==> src/rtl/car_pkg.sv <==
// Shared constants, steering codes and FSM state type for the car speed controller.
// The optional reverse gear is enabled with the SPEED_REVERSE_EN macro.
package car_pkg;

   localparam logic [6:0] Y_NEUTRAL  = 7'd27;
   localparam logic [6:0] Y_MAX      = 7'd54;
   localparam logic [6:0] Y_MIN      = 7'd0;

   localparam logic [1:0] X_STRAIGHT = 2'd0;
   localparam logic [1:0] X_LEFT     = 2'd1;
   localparam logic [1:0] X_RIGHT    = 2'd2;

   typedef enum logic [1:0] {
      S_HOLD = 2'd0,
      S_IDLE = 2'd1,
      S_FWD  = 2'd2,
      S_REV  = 2'd3
   } state_t;

   function automatic logic [6:0] step_toward_neutral(input logic [6:0] y);
      if (y > Y_NEUTRAL)
         return y - 7'd1;
      else if (y < Y_NEUTRAL)
         return y + 7'd1;
      else
         return y;
   endfunction

endpackage

==> src/rtl/speed_ctrl_key_sync.sv <==
// Parameterised-width two-flop synchronizer for raw asynchronous key inputs.
module key_sync #(
   parameter int WIDTH = 4
) (
   input  logic             clock_50,
   input  logic             reset,
   input  logic [WIDTH-1:0] async_in,
   output logic [WIDTH-1:0] sync_out
);

   logic [WIDTH-1:0] meta_d, meta_q;
   logic [WIDTH-1:0] sync_d, sync_q;

   always_comb begin
      meta_d = async_in;
      sync_d = meta_q;
   end

   always_ff @(posedge clock_50) begin
      if (reset) begin
         meta_q <= '0;
         sync_q <= '0;
      end else begin
         meta_q <= meta_d;
         sync_q <= sync_d;
      end
   end

   assign sync_out = sync_q;

endmodule

==> src/rtl/speed_ctrl.sv <==
// Car speed/steering controller: tick prescaler, coast counter, drive FSM and speed arithmetic.
// Define SPEED_REVERSE_EN to let braking from standstill drive the car into reverse.
module speed_ctrl
   import car_pkg::*;
#(
   parameter int TICK_DIV  = 2500000,
   parameter int COAST_DIV = 4
) (
   input  logic       clock_50,
   input  logic       reset,
   input  logic       drive_en,
   input  logic       key_accel,
   input  logic       key_brake,
   input  logic       key_left,
   input  logic       key_right,
   output logic [1:0] x_speed,
   output logic [6:0] y_speed,
   output logic       stopped,
   output logic       speed_tick
);

   localparam int CNT_W   = (TICK_DIV  > 1) ? $clog2(TICK_DIV)  : 1;
   localparam int COAST_W = (COAST_DIV > 1) ? $clog2(COAST_DIV) : 1;
   localparam logic [CNT_W-1:0]   CNT_LAST   = CNT_W'(TICK_DIV - 1);
   localparam logic [COAST_W-1:0] COAST_LAST = COAST_W'(COAST_DIV - 1);

   logic [3:0] key_s;
   logic       accel_s, brake_s, left_s, right_s;

   key_sync #(.WIDTH(4)) u_key_sync (
      .clock_50 (clock_50),
      .reset    (reset),
      .async_in ({key_accel, key_brake, key_left, key_right}),
      .sync_out (key_s)
   );

   assign {accel_s, brake_s, left_s, right_s} = key_s;

   state_t             state_d, state_q;
   logic [6:0]         y_d, y_q;
   logic [1:0]         x_d, x_q;
   logic [CNT_W-1:0]   cnt_d, cnt_q;
   logic [COAST_W-1:0] coast_d, coast_q;
   logic               tick_d, tick_q;
   logic [6:0]         y_braked;

   // Braking heads toward standstill, or deeper into reverse when the reverse gear exists.
   always_comb begin
`ifdef SPEED_REVERSE_EN
      if (y_q > Y_NEUTRAL)
         y_braked = y_q - 7'd1;
      else if (y_q != Y_MIN)
         y_braked = y_q - 7'd1;
      else
         y_braked = y_q;
`else
      y_braked = (y_q > Y_NEUTRAL) ? y_q - 7'd1 : y_q;
`endif
   end

   always_comb begin
      cnt_d   = (cnt_q == CNT_LAST) ? '0 : cnt_q + 1'b1;
      tick_d  = (cnt_q == CNT_LAST);
      state_d = state_q;
      y_d     = y_q;
      x_d     = x_q;
      coast_d = coast_q;

      if (!drive_en) begin
         state_d = S_HOLD;
         y_d     = Y_NEUTRAL;
         x_d     = X_STRAIGHT;
         coast_d = '0;
      end else if (state_q == S_HOLD) begin
         state_d = S_IDLE;
         x_d     = X_STRAIGHT;
      end else begin
         if (tick_q) begin
            if (brake_s) begin
               coast_d = '0;
               y_d     = y_braked;
            end else if (accel_s) begin
               coast_d = '0;
               y_d     = (y_q < Y_MAX) ? y_q + 7'd1 : Y_MAX;
            end else if (coast_q == COAST_LAST) begin
               coast_d = '0;
               y_d     = step_toward_neutral(y_q);
            end else begin
               coast_d = coast_q + 1'b1;
            end
         end

`ifdef SPEED_REVERSE_EN
         if (y_d > Y_NEUTRAL)
            state_d = S_FWD;
         else if (y_d < Y_NEUTRAL)
            state_d = S_REV;
         else
            state_d = S_IDLE;
`else
         state_d = (y_d > Y_NEUTRAL) ? S_FWD : S_IDLE;
`endif

         // Steering is not tick-gated and only applies while the car is moving.
         if (y_d == Y_NEUTRAL || (left_s && right_s))
            x_d = X_STRAIGHT;
         else if (left_s)
            x_d = X_LEFT;
         else if (right_s)
            x_d = X_RIGHT;
         else
            x_d = X_STRAIGHT;
      end
   end

   always_ff @(posedge clock_50) begin
      if (reset) begin
         state_q <= S_HOLD;
         y_q     <= Y_NEUTRAL;
         x_q     <= X_STRAIGHT;
         cnt_q   <= '0;
         coast_q <= '0;
         tick_q  <= 1'b0;
      end else begin
         state_q <= state_d;
         y_q     <= y_d;
         x_q     <= x_d;
         cnt_q   <= cnt_d;
         coast_q <= coast_d;
         tick_q  <= tick_d;
      end
   end

   assign y_speed    = y_q;
   assign x_speed    = x_q;
   assign speed_tick = tick_q;
   assign stopped    = (y_q == Y_NEUTRAL) && (x_q == X_STRAIGHT);

endmodule

==> config.mk <==
export PLATFORM = asap7
export DESIGN_NAME = speed_ctrl
export DESIGN_NICKNAME = d
export VERILOG_FILES = /design/src/rtl/car_pkg.sv /design/src/rtl/speed_ctrl_key_sync.sv /design/src/rtl/speed_ctrl.sv
export SDC_FILE = /design/constraint.sdc
export NUM_CORES = 1
export LEC_CHECK = 0
export BUFFER_PORTS_ARGS = -buffer_cell BUFx4_ASAP7_75t_R
export CAP_MARGIN = 10
export CORE_ASPECT_RATIO = 0.8
export CORE_MARGIN = 1
export CORE_UTILIZATION = 55
export CORNER = WC
export CTS_CLUSTER_DIAMETER = 40
export DETAILED_ROUTE_END_ITERATION = 8
export GPL_TIMING_DRIVEN = 0
export PLACE_DENSITY = 0.8
export REMOVE_ABC_BUFFERS = 1
export SLEW_MARGIN = 20
export SYNTH_ARGS = -nofsm -noshare
export SYNTH_HDL_FRONTEND = slang
export SYNTH_SLANG_ARGS = --single-unit
==> constraint.sdc <==
# times in ps, capacitances in fF
create_clock -name clock_50 -period 550 [get_ports clock_50]
set_clock_uncertainty 20 [all_clocks]
set_input_delay 55 -clock clock_50 [delete_from_list [all_inputs] [get_ports clock_50]]
set_output_delay 55 -clock clock_50 [all_outputs]
set_load 5 [all_outputs]
==> run metrics, run 1 <==
type of the tightest min-delay check in -> reg; share of synthesized area occupied by flip-flops and latches 0.327; Crit Path Category reg -> reg; post-route design area roughly 46 um2; pin count of the biggest net entering global routing 20; final routed wire length divided by cell count 1.94 um; Top-Level Pins 18; leakage power figure 691 nW; shortest period the worst path allows 583 ps; Fin Hold WS 11.2 ps; H-tree lvl count 2; DIE WIDTH 11.5 um; number of distinct standard cells referenced by the synthesized netlist 38; Initial DRC Count 46; DRC violations left 0; #FFs+latches synth 44; chip height 9.56 um; M2 track utilization from global routing 0.217; actual transition at the worst max-transition pin 198 ps; result of the run finished, violations left; Switching Share 0.215; M3 Resource Use GR 0.175; IO Port Bufs 17; CP peak stage delay 94 ps; vias in the first global route 2722; Critical Path, Cell by Cell OR5x2 > OR5x2 > OR5x2 > OR4x1 > OR3x1 > XNOR2x1 > AND2x4; core outline area 68.5 um2; post-detailed-route via-to-cell ratio 7.42; Synth Instances 313; Most Crowded Layer GR M2; final worst path period share 1.06; CTS tree built; dpl ws -91.7 ps; synthesized area divided by synthesized cell count 0.126 um2; total setup violations reported at the end of the flow 5; starting density of the core 0.574; routed length on M2 313 um; ys async rst share 0; total number of nets in the final design 369; RSZ-0062 raised after global routing true; routed wl M3 about 370 um; TritonCTS Buffers 5; detailed placer's ending HPWL 512 um; CP arrival approximately 620 ps; final setup margin -32.7 ps; global-route wire length before repair 1.29 mm; worst endpoint required time 592 ps; remaining max-slew budget at the tightest pin 0.380; R2R setup slack -33 ps; number of diodes 0; total of warnings raised by yosys 1; Reg power frac 0.543; failing checks negative setup slack; net switching component of the power between 0.03 and 0.04 mW; CP max stage cell DFFHQNx1_ASAP7_75t_R; max_cap viols 0; Root Buffer BUFx2_ASAP7_75t_R; Final ANT Viol Nets 0; Main synth FF type DFFHQNx1_ASAP7_75t_R; GP Congestion roughly 0.61; part of the total power dissipated in the clock network 0.374; worst-case clock buffer depth 2; maximum clock rate ~1700 MHz; area enclosed by the die boundary around 110 um2; cell internal power dissipation 0.110 mW; GRT Util Overall 0.0907; routed length on M4 113 um; accumulated negative setup slack -91.1 ps; proportion of power drawn by combinational gates 0.083; number of non-filler instances in the completed layout 417; Num Clock Sinks 44; power density of the placed cells 3040 mW/mm2; total cell area at the placement stage a little over 40 um2; final max-slew violation count 0; highest fanout seen on the critical path 4; number of core rows 27; most frequent cell on the critical path OR5x2_ASAP7_75t_R; combined area of all synthesized cells 39.3 um2; clock insertion delay at the later pin of the skew report about 84 ps; startpoint type of the worst setup path flip-flop; count of final hold-check violations 0; fillcell total 338; worst vdd ir 1160 uV; residual overflow from global routing 0; vias post-DR 3095; number of placed cells counting well taps 362; M4 demand-to-capacity share in global routing 0.0314; kind of end point of the critical path flip-flop; area overhead of the layout relative to synthesis 17.9%; Total Wirelength 807 um; length of the first detailed-routing pass in iterations 4; fraction of final layout cells with drive strength greater than 1 0.430; clk slew on worst S/H paths 65 ps
==> sequential cells by signal (all words and copies together), names as in the netlist <==
name / cells
u_key_sync.meta_q: 4
u_key_sync.sync_out: 4
speed_tick: 1
coast_q: 2
cnt_q: 22
x_speed: 2
y_speed: 7
state_q: 2
==> cell usage in the layout, fill, tap and decap left out, drive strengths merged, types with 6 or more instances in the layout <==
cell    instances
OAI21          16
OR4             8
AO21           11
OA21           12
NAND2          31
AND2           17
OA211          11
AND3           23
XNOR2           7
DFFHQN         44
OR2             9
OR3            16
AND5            7
AOI21           6
NOR2           13
BUF            74
INV            23
==> power groups by stage <==
stage               sequential, mW  combinational, mW  clock [mW]
floorplan                   0.0798            0.00725           0
global placement            0.0801            0.00932           0
detailed placement          0.0801            0.00941           0
CTS                         0.0764             0.0113      0.0528
global route                0.0766             0.0122      0.0554
finish                      0.0765             0.0118      0.0527
==> cells in the mapped netlist, drive strengths merged, types with 3 or more instances <==
master / n / area (um2)
AO21: 11 / 0.962
AND2: 17 / 1.55
AO32: 4 / 0.467
OR5: 5 / 0.627
NOR2: 13 / 1.14
AO22: 4 / 0.525
DFFHQN: 44 / 12.8
AND4: 3 / 0.306
AND5: 7 / 0.816
OA21: 12 / 1.22
INV: 23 / 1.02
XNOR2: 7 / 1.14
AOI21: 6 / 0.700
XOR2: 3 / 0.481
OR3: 16 / 1.40
OA211: 11 / 1.28
OAI21: 16 / 1.87
NAND2: 31 / 2.71
AO221: 4 / 0.583
OR2: 9 / 0.787
OR4: 8 / 0.816
BUF: 24 / 1.75
AND3: 23 / 2.06
==> kinds of logic (layout without fill, tap and decap cells) <==
group,count (synthesis),count (layout),share of synthesized area
simple gates,134,134,0.319
compound gates,78,78,0.243
buf+inv,47,97,0.0705
flops,44,44,0.327
xor+xnor,10,10,0.0412
==> repair_timing <==
item | CTS | global route
setup buffers | 30 | 10
hold buffers | 6 | 1
pin swaps | 7 | 16
gates resized for setup | 10 | 7
endpoints found under the hold margin | 8 | 1
endpoints found under the setup margin | 11 | 9
==> worst paths after layout <==
check | to | start | cells after the start
min | u_key_sync.meta_q[1] | key_left | 3
min reg2reg | u_key_sync.sync_out[3] | u_key_sync.meta_q[3] | 1
max reg2reg | cnt_q[21] | cnt_q[0] | 7
max | cnt_q[21] | cnt_q[0] | 7
==> per-stage QoR <==
stage	power [mW]	utilization
2_1_floorplan	0.0871	-
3_3_place_gp	0.0894	0.596
3_5_place_dp	0.0895	0.600
4_1_cts	0.140	0.662
5_1_grt	0.144	0.676
6_report	0.141	0.676
==> worst max-delay path: cells and delay by family, from the launching register on <==
kind,cells,cell delay (ps)
xor gates and xnor gates,1,24
DFF,1,94
and+or+nand+nor,6,422
==> layout make-up <==
| type | instances | area [um2] | area share |
|---|---|---|---|
| clock buffer | 8 | 1.08 | 0.0233 |
| inverter | 23 | 1.02 | 0.0220 |
| multi-input combinational | 222 | 23.8 | 0.513 |
| sequential | 44 | 13.0 | 0.280 |
| tap | 54 | 1.57 | 0.0340 |
| timing repair buffer | 66 | 5.95 | 0.128 |
==> metal layers <==
layer,part of all wire,vias to the layer above
M7,0,-
M6,0,0
M5,0.015,0
M4,0.14,17
M3,0.46,246
M2,0.39,1622
M1,-,1210
Note: power is estimated with default switching activity, not from simulation.
==> run 2, diff against run 1 <==
SKIP_CTS_REPAIR_TIMING = 1   (was not set)
==> run 2 against run 1 <==
  * The run still ends with negative setup slack unresolved
  * Worst hold slack worse by 0.62 ps
  * Total power is 0.24% higher
  * Cell count decreased by 1.9%
  * Sequential share of layout area is 0.40 points higher
  * Worst setup slack got worse by 19 ps
  * Non-clock buffer count is 8 lower
  * Core utilization is 1.3 points lower
  * Register-to-register slack got worse by 19 ps
  * Critical endpoint unchanged
  * Largest power group unchanged
==> run metrics, run 2 (synthesized netlist as in run 1, its figures left out) <==
power density of the placed cells 3110 mW/mm2; total setup violations reported at the end of the flow 7; clk slew on worst S/H paths 64 ps; fillcell total 337; number of instances on the worst hold path 3; number of diodes 0; highest fanout seen on the critical path 4; result of the run finished, violations left; Fin Hold WS roughly 11 ps; DIE WIDTH 11.5 um; GP Congestion 0.608; core outline area slightly below 70 um2; overall power of the completed layout 0.141 mW; worst endpoint required time 591 ps; chip height 9.56 um; Initial DRC Count 40; area used by multi-input combinational logic 23.7 um2; commonest non-fill, non-tap cells in the layout BUFx2_ASAP7_75t_R, DFFHQNx1_ASAP7_75t_R, NAND2x1_ASAP7_75t_R; count of final hold-check violations 0; Root Buffer BUFx2_ASAP7_75t_R; leakage power figure between 600 and 700 nW; H-tree lvl count 2; Top-Level Pins 18; DRC violations left 0; Total Wirelength 755 um; number of core rows 27; Num Clock Sinks between 40 and 50; final setup margin -51.3 ps; IO Port Bufs 17; post-route design area around 45 um2; TritonCTS Buffers 5; vias in the first global route 2522; total cell area at the placement stage 41.1 um2; area enclosed by the die boundary 109 um2; final max-slew violation count 0; fraction of final layout cells with drive strength greater than 1 0.400; detailed placer's ending HPWL around 500 um; residual overflow from global routing 0; type of the tightest min-delay check in -> reg; CP arrival roughly 640 ps; Largest Register cnt_q; startpoint type of the worst setup path flip-flop; worst r2r path cells 7; actual transition at the worst max-transition pin 201 ps; failing checks negative setup slack; RSZ-0062 raised after global routing true; worst vdd ir about 1200 uV; pin count of the biggest net entering global routing 23; starting density of the core 0.574; maximum clock rate 1660 MHz; max_cap viols 0; Final ANT Viol Nets 0; clock insertion delay at the later pin of the skew report 84 ps; Crit Path Category reg -> reg; kind of end point of the critical path flip-flop; final worst path period share 1.09; CTS tree built; post-detailed-route via-to-cell ratio between 7 and 8; area overhead of the layout relative to synthesis 15.6%; GRT Util Overall 0.0805; total number of nets in the final design around 360; shortest period the worst path allows 601 ps; final routed wire length divided by cell count 1.85 um; vias post-DR between 3000 and 4000; remaining max-slew budget at the tightest pin 0.372; worst-case clock buffer depth 2; sequential cell area 12.9 um2; global-route wire length before repair 1.17 mm; Largest register FFs 22; length of the first detailed-routing pass in iterations 4
run 2: changes by cell type in the layout (fill, tap and decap cells not counted):
cell / before / now
BUFx3_ASAP7_75t_R: 8 / 2
DFFHQNx1_ASAP7_75t_R: 35 / 40
DFFHQNx2_ASAP7_75t_R: 9 / 4
BUFx6f_ASAP7_75t_R: 6 / 2
BUFx12f_ASAP7_75t_R: 0 / 1
BUFx2_ASAP7_75t_R: 39 / 40
NOR2x1_ASAP7_75t_R: 12 / 13
NOR2x2_ASAP7_75t_R: 1 / 0
run 2: power breakdown:
part | switching [mW] | internal [mW]
combinational | 0.00530 | 0.00635
sequential | 0.00136 | 0.0751
clock | 0.0236 | 0.0289
run 2: worst max-delay path, cell delays in order (launching register included):
cell and delay, ps:
DFFHQNx1_ASAP7_75t_R 100, OR5x2_ASAP7_75t_R 96, OR5x2_ASAP7_75t_R 91, OR5x2_ASAP7_75t_R 86
OR4x1_ASAP7_75t_R 70, OR3x1_ASAP7_75t_R 60, XNOR2x1_ASAP7_75t_R 24, AND2x4_ASAP7_75t_R 30
run 2: path summary, 6_finish.rpt:
| check | slack [ps] | startpoint | to |
|---|---|---|---|
| worst min-delay path | 11 | key_left | u_key_sync.meta_q[1] |
| worst max register to register | -51 | cnt_q[2] | cnt_q[21] |
| worst max-delay path | -51 | cnt_q[2] | cnt_q[21] |
| worst min register to register | 47 | u_key_sync.meta_q[3] | u_key_sync.sync_out[3] |
run 2: final cells by class:
class                      instances  area share
multi-input combinational        222       0.522
inverter                          23      0.0225
sequential                        44       0.284
tap                               54      0.0347
clock buffer                       8      0.0237
timing repair buffer              58       0.114
run 2: metal layers:
| metal | up-vias | GRT usage | routed length, um |
|---|---|---|---|
| M1 | 1194 | - | - |
| M2 | 1615 | 0.204 | 314 |
| M3 | 225 | 0.145 | 341 |
| M4 | 24 | 0.0256 | 86 |
| M5 | 0 | 0.0158 | 14 |
| M6 | 0 | 0 | 0 |
| M7 | - | 0 | 0 |
run 2: per-stage QoR:
step | TNS, ps | cells | utilization | worst slack (ps)
after floorplan | -279 | 289 | - | -73.6
after global placement | -518 | 360 | 0.596 | -89.9
after detailed placement | -438 | 362 | 0.600 | -91.7
after CTS | -564 | 370 | 0.616 | -106
final | -279 | 409 | 0.663 | -51.3
after global routing | -364 | 409 | 0.663 | -61.5
==> run 3, diff against run 2 <==
CORE_MARGIN = not set   (was 1)
SKIP_LAST_GASP = 1   (was not set)
SYNTH_HIERARCHICAL = 1   (was not set)
SYNTH_MINIMUM_KEEP_SIZE = 0   (was not set)
==> run 3 against run 2 <==
  * The flow still finishes with violations (negative setup slack)
  * Total power decreased by 12%
  * Largest power group unchanged
  * Largest cell class unchanged
  * Worst hold slack got worse by 2.5 ps
  * Clock-buffer cell count fell by 1
  * Synthesized cell count shrank 3.5%
==> run metrics, run 3 <==
result of the run finished, violations left; failing checks negative setup slack; Initial DRC Count 68; total of warnings raised by yosys 33; final routed wire length divided by cell count 1.78 um; highest fanout seen on the critical path 7; area used by multi-input combinational logic 22.5 um2; startpoint type of the worst setup path flip-flop; Largest Register cnt_q; worst-case clock buffer depth 2; Root Buffer BUFx2_ASAP7_75t_R; area overhead of the layout relative to synthesis 15.8%; TritonCTS Buffers 5; CP arrival 640 ps; DIE WIDTH 11.3 um; net switching component of the power 0.0288 mW; starting density of the core 0.563; H-tree lvl count 2; Largest register FFs 22; part of the total power dissipated in the clock network 0.313; shortest period the worst path allows 598 ps; Finished Core Util 0.652; kind of end point of the critical path flip-flop; Synth Instances 302; Num Clock Sinks 44; leakage power figure 642 nW; final max-slew violation count 0; vias in the first global route roughly 2400; actual transition at the worst max-transition pin 188 ps; worst vdd ir 1270 uV; synth top area cells DFFHQNx1_ASAP7_75t_R, AND3x1_ASAP7_75t_R, NAND2x1_ASAP7_75t_R; final worst path period share 1.09; ys async rst share 0; count of final hold-check violations 0; global-route wire length before repair 1.09 mm; length of the first detailed-routing pass in iterations 2; GP Congestion 0.595; max_cap viols 0; Switching Share 0.232; number of distinct standard cells referenced by the synthesized netlist 35; clock insertion delay at the later pin of the skew report 83 ps; core outline area between 60 and 70 um2; Fin Hold WS slightly above 8 ps; proportion of power drawn by combinational gates 0.076; maximum clock rate 1670 MHz; number of diodes 0; area enclosed by the die boundary approximately 110 um2; pin count of the biggest net entering global routing 19; GRT Util Overall 0.0785; commonest non-fill, non-tap cells in the layout BUFx2_ASAP7_75t_R, DFFHQNx1_ASAP7_75t_R, AND3x1_ASAP7_75t_R; IO Port Bufs 17; Crit Path Category reg -> reg; residual overflow from global routing 0; vias post-DR 2930; cell internal power dissipation 0.0949 mW; sequential cell area around 13 um2; final setup margin -47.6 ps; #FFs+latches synth 44; Final ANT Viol Nets 0; DRC violations left 0; fillcell total 342; most frequently used cell type in the post-synthesis netlist DFFHQNx1_ASAP7_75t_R; number of core rows 27; worst endpoint required time roughly 590 ps; remaining max-slew budget at the tightest pin 0.413; power density of the placed cells roughly 2800 mW/mm2; Top-Level Pins 18; combined area of all synthesized cells about 38 um2; Reg power frac 0.611; total number of nets in the final design 353; chip height 9.43 um; dpl ws -67.1 ps; area share of the largest cell type after synthesis 0.338; type of the tightest min-delay check in -> reg; clk slew on worst S/H paths 62 ps; Main synth FF type DFFHQNx1_ASAP7_75t_R; share of synthesized area occupied by flip-flops and latches 0.338; post-detailed-route via-to-cell ratio 7.31; accumulated negative setup slack -149 ps; CTS tree built; total setup violations reported at the end of the flow 4; cell type with the largest total area after synthesis DFFHQNx1_ASAP7_75t_R; ranking of synthesized cells by instance count DFFHQNx1_ASAP7_75t_R, AND3x1_ASAP7_75t_R, NAND2x1_ASAP7_75t_R; detailed placer's ending HPWL just under 500 um; synthesized area divided by synthesized cell count 0.126 um2; RSZ-0062 raised after global routing true; fraction of final layout cells with drive strength greater than 1 0.392; Total Wirelength 715 um
run 3: cell type report:
| cell class | count | area share |
|---|---|---|
| Sequential cell | 44 | 0.294 |
| Inverter | 25 | 0.0266 |
| Tap cell | 54 | 0.0359 |
| Clock inverter | 1 | 0.00166 |
| Clock buffer | 7 | 0.0146 |
| Multi-Input combinational cell | 213 | 0.512 |
| Timing Repair Buffer | 57 | 0.115 |
run 3: per-layer routing:
layer	global-route usage	up-vias	wire length (um)
M1	-	1152	-
M2	0.204	1563	282
M3	0.140	194	338
M4	0.0255	21	83
M5	0.0125	0	11
M6	0	0	0
M7	0	-	0
run 3: power groups by stage:
stage | logic (mW) | registers, mW | clock network [mW]
global route | 0.00976 | 0.0762 | 0.0415
detailed placement | 0.00799 | 0.0792 | 0
global placement | 0.00784 | 0.0792 | 0
finish | 0.00940 | 0.0760 | 0.0389
floorplan | 0.00596 | 0.0791 | 0
CTS | 0.00802 | 0.0760 | 0.0392
run 3: through the flow:
stage / std cells / cell area, um2 / total power, mW
floorplan: 282 / 36.3 / 0.0850
global placement: 353 / 39.6 / 0.0870
detailed placement: 353 / 39.6 / 0.0872
CTS: 361 / 40.3 / 0.123
global route: 401 / 43.9 / 0.127
finish: 401 / 43.9 / 0.124
run 3: path summary, 6_finish.rpt:
path,end,start,slack (ps),cells after the start
max,cnt_q[18],cnt_q[0],-48,7
min,u_key_sync/meta_q[1],key_left,8,3
max reg2reg,cnt_q[18],cnt_q[0],-48,7
min reg2reg,u_key_sync/sync_out[0],u_key_sync/meta_q[0],43,1
run 3: cells by family after synthesis:
logic type	Yosys count	share of synthesized area
simple gates	137	0.338
compound gates	68	0.218
xor+xnor	8	0.0338
buf+inv	45	0.0723
flops	44	0.338
run 3: critical path, cell delays in order, from the launching register on:
cell and delay (ps):
DFFHQNx1_ASAP7_75t_R 112, OR5x2_ASAP7_75t_R 105, OR5x2_ASAP7_75t_R 97, OR4x2_ASAP7_75t_R 83, OR3x1_ASAP7_75t_R 59, OR2x2_ASAP7_75t_R 43
NAND2x1_ASAP7_75t_R 15, OA211x2_ASAP7_75t_R 41
